[src/rtl/i2c_arb_pkg.sv]
// Shared types and defaults for the I2C bus arbiter: 2-bit state encoding,
// default guard/timeout lengths and the timer width helper.
package i2c_arb_pkg;

  typedef enum logic [1:0] {
    ST_IDLE     = 2'd0,
    ST_GRANT_WR = 2'd1,
    ST_GRANT_RD = 2'd2,
    ST_GUARD    = 2'd3
  } arb_state_e;

  localparam int unsigned DEF_GUARD_CYCLES   = 4;
  localparam int unsigned DEF_TIMEOUT_CYCLES = 100000;

  // One timer serves both guard and tenure, so it must hold the larger limit.
  function automatic int unsigned arb_cnt_width(input int unsigned timeout_c,
                                                input int unsigned guard_c);
    int unsigned m;
    m = (timeout_c > guard_c) ? timeout_c : guard_c;
    return $clog2(m + 1);
  endfunction

endpackage

[src/rtl/i2c_arb_timer.sv]
// Saturating up-counter with synchronous clear and terminal-count flag.
// Latency: tc_o is combinational on the registered count; no backpressure.
module i2c_arb_timer #(
  parameter int unsigned W = 4
) (
  input  logic         clk,
  input  logic         rst_n,
  input  logic         clr_i,
  input  logic         en_i,
  input  logic [W-1:0] limit_i,
  output logic         tc_o
);

  logic [W-1:0] cnt_q;
  logic [W-1:0] cnt_d;

  always_comb begin
    cnt_d = cnt_q;
    if (clr_i) begin
      cnt_d = '0;
    end else if (en_i && (cnt_q != {W{1'b1}})) begin
      cnt_d = cnt_q + 1'b1;
    end
  end

  always_ff @(posedge clk or negedge rst_n) begin
    if (!rst_n) begin
      cnt_q <= '0;
    end else begin
      cnt_q <= cnt_d;
    end
  end

  assign tc_o = (cnt_q == limit_i);

endmodule

[src/rtl/i2c_bus_arbiter.sv]
// Two-requester (write/read engine) I2C bus arbiter with guard gap and tenure timeout.
// Latency: 1 clk request-to-grant; requests are levels held until done, no backpressure.
module i2c_bus_arbiter
  import i2c_arb_pkg::*;
#(
  parameter int unsigned GUARD_CYCLES   = DEF_GUARD_CYCLES,
  parameter int unsigned TIMEOUT_CYCLES = DEF_TIMEOUT_CYCLES
) (
  input  logic clk,
  input  logic rst_n,
  input  logic req_wr,
  input  logic req_rd,
  input  logic done_wr,
  input  logic done_rd,
  output logic gnt_wr,
  output logic gnt_rd,
  output logic rw,
  output logic busy,
  output logic timeout_err
);

  localparam int unsigned CW = arb_cnt_width(TIMEOUT_CYCLES, GUARD_CYCLES);
  localparam logic [CW-1:0] TO_LIM = CW'(TIMEOUT_CYCLES - 1);
  localparam logic [CW-1:0] GD_LIM = (GUARD_CYCLES == 0) ? '0 : CW'(GUARD_CYCLES - 1);
  localparam bit GUARD_EN = (GUARD_CYCLES != 0);

  arb_state_e    state_q;
  logic          gnt_wr_q, gnt_rd_q, rw_q, busy_q, terr_q, last_rd_q;
  logic          in_grant, own_done, own_req, own_end, pick_rd;
  logic          tmr_clr, tmr_en, tmr_tc;
  logic [CW-1:0] tmr_lim;

  assign in_grant = (state_q == ST_GRANT_WR) || (state_q == ST_GRANT_RD);
  assign own_done = (state_q == ST_GRANT_RD) ? done_rd : done_wr;
  assign own_req  = (state_q == ST_GRANT_RD) ? req_rd  : req_wr;
  assign own_end  = own_done || !own_req;
  // On a tie the requester that was not served last wins.
  assign pick_rd  = req_rd && (!req_wr || !last_rd_q);

  // Timer idles at zero in IDLE and restarts at every tenure end, so both
  // GRANT and GUARD begin with a count of zero.
  assign tmr_lim = in_grant ? TO_LIM : GD_LIM;
  assign tmr_clr = (state_q == ST_IDLE) || (in_grant && (own_end || tmr_tc));
  assign tmr_en  = !tmr_clr;

  i2c_arb_timer #(.W(CW)) u_timer (
    .clk     (clk),
    .rst_n   (rst_n),
    .clr_i   (tmr_clr),
    .en_i    (tmr_en),
    .limit_i (tmr_lim),
    .tc_o    (tmr_tc)
  );

  always_ff @(posedge clk or negedge rst_n) begin
    if (!rst_n) begin
      state_q   <= ST_IDLE;
      gnt_wr_q  <= 1'b0;
      gnt_rd_q  <= 1'b0;
      rw_q      <= 1'b0;
      busy_q    <= 1'b0;
      terr_q    <= 1'b0;
      last_rd_q <= 1'b1;
    end else begin
      terr_q <= 1'b0;
      case (state_q)
        ST_IDLE: begin
          if (req_wr || req_rd) begin
            state_q   <= pick_rd ? ST_GRANT_RD : ST_GRANT_WR;
            gnt_rd_q  <= pick_rd;
            gnt_wr_q  <= !pick_rd;
            rw_q      <= pick_rd;
            last_rd_q <= pick_rd;
            busy_q    <= 1'b1;
          end
        end
        ST_GRANT_WR, ST_GRANT_RD: begin
          // A normal end (done or req drop) outranks the timeout.
          if (own_end || tmr_tc) begin
            gnt_wr_q <= 1'b0;
            gnt_rd_q <= 1'b0;
            terr_q   <= !own_end;
            if (GUARD_EN) begin
              state_q <= ST_GUARD;
            end else begin
              state_q <= ST_IDLE;
              busy_q  <= 1'b0;
              rw_q    <= 1'b0;
            end
          end
        end
        ST_GUARD: begin
          if (tmr_tc) begin
            state_q <= ST_IDLE;
            busy_q  <= 1'b0;
            rw_q    <= 1'b0;
          end
        end
        default: state_q <= ST_IDLE;
      endcase
    end
  end

  assign gnt_wr      = gnt_wr_q;
  assign gnt_rd      = gnt_rd_q;
  assign rw          = rw_q;
  assign busy        = busy_q;
  assign timeout_err = terr_q;

endmodule

[config.mk]
export PLATFORM = ihp-sg13g2
export DESIGN_NAME = i2c_bus_arbiter
export DESIGN_NICKNAME = d
export VERILOG_FILES = /design/src/rtl/i2c_arb_pkg.sv /design/src/rtl/i2c_arb_timer.sv /design/src/rtl/i2c_bus_arbiter.sv
export SDC_FILE = /design/constraint.sdc
export NUM_CORES = 1
export LEC_CHECK = 0
export ABC_CLOCK_PERIOD_IN_PS = 1350
export BUFFER_PORTS_ARGS = -buffer_cell sg13g2_buf_4
export CAP_MARGIN = 20
export CELL_PAD_IN_SITES_DETAIL_PLACEMENT = 0
export CELL_PAD_IN_SITES_GLOBAL_PLACEMENT = 1
export CORE_MARGIN = 20
export CORE_UTILIZATION = 35
export CTS_BUF_LIST = sg13g2_buf_4
export DETAILED_ROUTE_END_ITERATION = 10
export GPL_TIMING_DRIVEN = 0
export PLACE_DENSITY = 0.64
export SKIP_CTS_REPAIR_TIMING = 1
export SYNTH_ARGS = -nofsm -noshare
export SYNTH_HDL_FRONTEND = slang
export SYNTH_SLANG_ARGS = --single-unit
[constraint.sdc]
create_clock -name clk -period 1.35 [get_ports clk]
set_clock_uncertainty 0.1 [all_clocks]
set_input_delay 0.0675 -clock clk [delete_from_list [all_inputs] [get_ports clk]]
set_output_delay 0.0675 -clock clk [all_outputs]
set_load 0.05 [all_outputs]
==> flow_metrics.tcl, run 1 <==
set metrics [dict create \
    clk_path_buf_depth 2 \
    fin_crit_sh 1.00 \
    setup.worst_path.start "u_timer.cnt_q[3]$_DFFE_PN0P_" \
    yosys_warnings 1 \
    tightest_slew_ns 0.263 \
    dieArea_um2 15100 \
    reg2reg_to "u_timer.cnt_q[8]$_DFFE_PN0P_" \
    p_sw_frac 0.268 \
    relSlewSlack 0.895 \
    rsz0062_at_grt "true" \
    grt_pass1_vias 1143 \
    clk_pin_slew_ns 0.05 \
    hpwl_um 3180 \
    drt_iter0_markers 77 \
    antenna_cells 0 \
    nFillCells 387 \
    clk_latency_ns 0.20 \
    timing.rr.start "u_timer.cnt_q[3]$_DFFE_PN0P_" \
    postPlaceCellArea_um2 2610 \
    pwr-share-clk 0.135 \
    status "complete, no violations" \
    ant_nets 0 \
    internal-power_uw 1720 \
    drive_gt1_frac 0.255 \
    finalWirelength_um 4670 \
    rows 21 \
    p_sw_uw 630 \
    place_congestion 0.488 \
    start_kind "flop" \
    synthToLayoutAreaGrowth_pct 31.8 \
    io_pins 11 \
    fmax_mhz 741 \
    coreArea_um2 6550 \
    pre_cts_slack_ns -0.442 \
    crit_type "reg2reg" \
    die_h_um 123 \
    final_area_um2 3170 \
    via_per_inst 6.06 \
    vdd_drop_max_mv 4.51 \
    grt_max_degree 9 \
    pwr-share-comb 0.313 \
    p_per_area_nw_per_um2 741 \
    syn-cell-area_um2 2400 \
    worstHoldPathType "in2reg" \
    yosysUniqueCellTypes 28 \
    avgRoutedWirePerCell_um 23.3 \
    hold_viol 0 \
    syn_nets 150 \
    dieWidth_um 123 \
    root_buffer "buf_4" \
    io_buffers 10 \
    grt_pass1_wl_um 6790 \
    r2r_slack_ns 0.0004 \
    reg2reg_depth 8 \
    cap_violations 0 \
    whs_ns 0.102 \
    start_util 0.367 \
    place_inst 161 \
    final_cells 200 \
    setup_viol 0 \
    cts_htree_levels 2 \
    syn_area_per_cell_um2 16.7 \
    worst-endpoint-arrival_ns 1.33 \
    drv_fanout 0 \
    slew_violations 0 \
    setup_ws_ns 0.000362 \
    yosysSeqAreaShare 0.509 \
    cts.sinks 25 \
    grt_overflow 0 \
    seqPwrFrac 0.552 \
    grt_antenna_before_repair 0 \
    final_util 0.484 \
    ys_ff_latch 25 \
    end_kind "flop" \
    nets 205 \
    required_ns 1.33 \
    cp_max_fo 8 \
    cts_tree "built" \
    crit_end "u_timer.cnt_q[8]$_DFFE_PN0P_" \
    leakagePower_uw 0.231 \
    drc 0 \
    final_common_cell "buf_1" \
    mostFrequentLayoutCells "buf_1, buf_4, nand2_1, dfrbpq_2" \
    multi_input_area_um2 1170 \
    dr.pass1.iters 4 \
    numCtsBuffers 5 \
    regArea_um2 1250 \
    via_count 1212 \
    period_needed_ns 1.35 \
    grt_use_total 0.0400 \
    synthCells 144 \
    tap_cells 0 \
]
[routing by layer]
metal   part of all wire  routed length [um]  GRT usage  vias to the layer above
Metal1                 -                   -          -                      644
Metal2              0.57                2660      0.103                      554
Metal3              0.41                1920     0.0623                       14
Metal4             0.019                  88          0                        0
Metal5                 0                   0          0                        -
[logic make-up after synthesis]
group | count (synthesis) | synth area share
AOI/OAI and AO/OA | 31 | 0.125
xor gates and xnor gates | 9 | 0.0543
buffers and inverters | 9 | 0.0340
DFF | 25 | 0.509
muxes | 3 | 0.0226
and+or+nand+nor | 67 | 0.254
[flip-flops by register name, summed over array words and instances (netlist names)]
| name | cells |
|---|---|
| gnt_rd | 1 |
| state_q | 2 |
| gnt_wr | 1 |
| last_rd_q | 1 |
| u_timer.cnt_q | 17 |
| rw | 1 |
| busy | 1 |
| timeout_err | 1 |
[final cells by class]
class / count / share of cell area
clock buffer: 5 / 0.0229
inverter: 5 / 0.00859
buffer: 4 / 0.0218
timing repair buffer: 48 / 0.179
multi-input combinational: 110 / 0.369
clock inverter: 3 / 0.00515
sequential: 25 / 0.394
[per-stage QoR]
| step | total power (uW) | TNS [ns] |
|---|---|---|
| floorplan | 1660 | 0 |
| global placement | 1820 | -3.36 |
| detailed placement | 1840 | -5.38 |
| CTS | 2150 | -5.68 |
| global route | 2460 | -0.449 |
| finish | 2350 | 0 |
[worst max-delay path, cell delays in order, from the launching register on]
cell and delay, ns:
dfrbpq_2 0.20, nand4_1 0.12, buf_4 0.11, nor4_2 0.19
nand4_1 0.15, buf_2 0.12, buf_8 0.09, buf_16 0.08
a21oi_2 0.06
[synth_stat cells]
cell type,n,area (um^2)
dfrbpq_1,25,1220
a21oi_1,17,154
nand2_1,15,109
nor2_1,12,87.1
o21ai_1,9,81.6
nand4_1,7,76.2
nand3_1,6,54.4
xnor2_1,6,87.1
inv_1,5,27.2
nor4_1,5,54.4
and2_1,4,36.3
nand2b_1,4,36.3
nor2b_1,4,36.3
mux2_1,3,54.4
nor3_1,3,27.2
xor2_1,3,43.5
a21o_1,2,25.4
a221oi_1,2,29.0
and3_1,2,25.4
or2_1,2,18.1
a22oi_1,1,10.8
and4_1,1,14.5
buf_1,1,7.26
buf_2,1,9.07
buf_4,1,14.5
buf_8,1,23.6
nor4_2,1,21.8
or4_1,1,14.5
[power groups by stage]
| stage | registers [uW] | clock network (uW) | logic [uW] |
|---|---|---|---|
| after floorplan | 1370 | 0 | 287 |
| after global placement | 1310 | 0 | 501 |
| after detailed placement | 1320 | 0 | 513 |
| after CTS | 1310 | 323 | 515 |
| after global routing | 1310 | 354 | 799 |
| final | 1300 | 316 | 736 |
[worst min path at each step]
| stage | cells after the start | start | slack [ns] | end |
|---|---|---|---|---|
| 4_1_cts | 3 | req_wr | -0.05 | last_rd_q$_DFFE_PN1P_ |
| 3_5_place_dp | 3 | req_wr | 0.16 | last_rd_q$_DFFE_PN1P_ |
| 6_report | 5 | done_wr | 0.10 | timeout_err$_DFF_PN0_ |
| 5_1_grt | 5 | done_wr | 0.12 | timeout_err$_DFF_PN0_ |
| 3_3_place_gp | 3 | req_wr | 0.16 | last_rd_q$_DFFE_PN1P_ |
| 2_1_floorplan | 0 | rst_n | 0.06 | busy$_DFFE_PN0P_ |
No activity file was read; power rests on OpenSTA's default activity.
==> inputs of run 2 (changes only) <==
ABC_CLOCK_PERIOD_IN_PS = 1150   (was 1350)
clock period = 1.15 ns   (was 1.35 ns; I/O delays follow)
==> flow_metrics.tcl, run 2 (synthesis gave the netlist of run 1 again) <==
set metrics [dict create \
    dr.pass1.iters 4 \
    dieWidth_um 123 \
    finalWirelength_um 4580 \
    io_buffers 10 \
    p_per_area_nw_per_um2 888 \
    end_kind "flop" \
    coreArea_um2 6550 \
    antenna_cells 0 \
    cts_htree_levels 2 \
    slowest_stage "dfrbpq_2" \
    worst-endpoint-arrival_ns 1.39 \
    synthToLayoutAreaGrowth_pct 27.2 \
    via_count 1232 \
    nets 201 \
    grt_overflow 0 \
    grt_pass1_vias 1149 \
    cp_max_fo 8 \
    tightest_slew_ns 0.249 \
    top_regs "u_timer.cnt_q (17), state_q (2)" \
    ant_nets 0 \
    path_delay_family "simple AND/OR/NAND/NOR gates" \
    violations "setup timing" \
    worstHoldPathType "in2reg" \
    pre_cts_slack_ns -0.540 \
    fin_tns_setup_ns -4.37 \
    grt_use_total 0.0410 \
    drt_iter0_markers 58 \
    cts_tree "built" \
    relSlewSlack 0.901 \
    regMostFlops "u_timer.cnt_q" \
    start_util 0.367 \
    grt_antenna_before_repair 0 \
    numCtsBuffers 5 \
    io_pins 11 \
    status "finished, violations left" \
    nFillCells 396 \
    setup_ws_ns -0.264 \
    start_kind "flop" \
    place_congestion 0.493 \
    avgRoutedWirePerCell_um 23.3 \
    grt_max_degree 9 \
    fin_crit_sh 1.23 \
    mostFrequentLayoutCells "buf_1, buf_4, nand2_1, dfrbpq_1" \
    rows 21 \
    cts.sinks 25 \
    crit_path_max_incr_delay_ns 0.22 \
    largest_register_ffs 17 \
    cp_num_buf_inv 4 \
    crit_type "reg2reg" \
    root_buffer "buf_4" \
    required_ns 1.12 \
    leakagePower_uw 0.233 \
    hold_viol 0 \
    multi_input_area_um2 1160 \
    vdd_drop_max_mv 6.12 \
    setup_viol 21 \
    drc 0 \
    hpwl_um 3080 \
    drive_gt1_frac 0.255 \
    fmax_mhz 707 \
    rsz0062_at_grt "true" \
    final_common_cell "buf_1" \
    drv_fanout 0 \
    dieArea_um2 15100 \
    die_h_um 123 \
    clk_path_buf_depth 2 \
    period_needed_ns 1.41 \
    regArea_um2 1250 \
    whs_ns 0.0415 \
    via_per_inst 6.29 \
    clk_latency_ns 0.20 \
    cp_cell_sequence "nand4_1 -> buf_2 -> nor4_2 -> nand4_1 -> buf_2 -> buf_4 -> buf_4 -> a21oi_1" \
    slew_violations 0 \
    tap_cells 0 \
    cap_violations 0 \
    grt_pass1_wl_um 7070 \
    clk_pin_slew_ns 0.05 \
]
run 2: cell count changes in the layout (fill, tap and decap cells not counted), sizes merged:
cell | before | now
buf | 55 | 51
run 2: path summary, 6_finish.rpt:
| check | cells past startpoint | slack, ns | startpoint | to |
|---|---|---|---|---|
| setup / recovery | 8 | -0.26 | u_timer.cnt_q[0]$_DFFE_PN0P_ | u_timer.cnt_q[4]$_DFFE_PN0P_ |
| hold / removal | 3 | 0.04 | req_rd | busy$_DFFE_PN0P_ |
| setup reg to reg | 8 | -0.26 | u_timer.cnt_q[0]$_DFFE_PN0P_ | u_timer.cnt_q[4]$_DFFE_PN0P_ |
| hold reg to reg | 2 | 0.21 | busy$_DFFE_PN0P_ | busy$_DFFE_PN0P_ |
| max in group asynchronous | 3 | 0.53 | rst_n | busy$_DFFE_PN0P_ |
| min in group asynchronous | 2 | 0.10 | rst_n | u_timer.cnt_q[14]$_DFFE_PN0P_ |
run 2: routing by layer:
| layer | global-route usage | vias up | share of wire | wire [um] |
|---|---|---|---|---|
| Metal1 | - | 637 | - | - |
| Metal2 | 0.109 | 570 | 0.55 | 2510 |
| Metal3 | 0.0611 | 25 | 0.43 | 1960 |
| Metal4 | 0 | 0 | 0.024 | 112 |
| Metal5 | 0 | - | 0 | 0 |
run 2: tightest hold or removal path, stage by stage:
cell and delay [ns]:
buf_4 0.07, o21ai_1 0.10, o21ai_1 0.05
run 2: layout make-up:
cell class / count / area share
sequential: 25 / 0.408
multi-input combinational: 110 / 0.380
timing repair buffer: 44 / 0.154
clock buffer: 5 / 0.0237
buffer: 4 / 0.0196
inverter: 5 / 0.00890
clock inverter: 3 / 0.00534
run 2: metrics by stage:
step,instance area [um^2],instances,utilization,total power (uW)
after detailed placement,2640,161,0.402,2180
after global placement,2590,154,0.395,2150
final,3060,196,0.467,2720
after floorplan,2440,144,-,1960
after global routing,3060,196,0.467,2840
after CTS,2730,169,0.416,2550
run 2: where the power goes:
part | total (uW) | internal [uW] | switching (uW)
combinational | 798 | 388 | 410
sequential | 1540 | 1430 | 113
clock | 374 | 169 | 205
total | 2720 | 1990 | 728
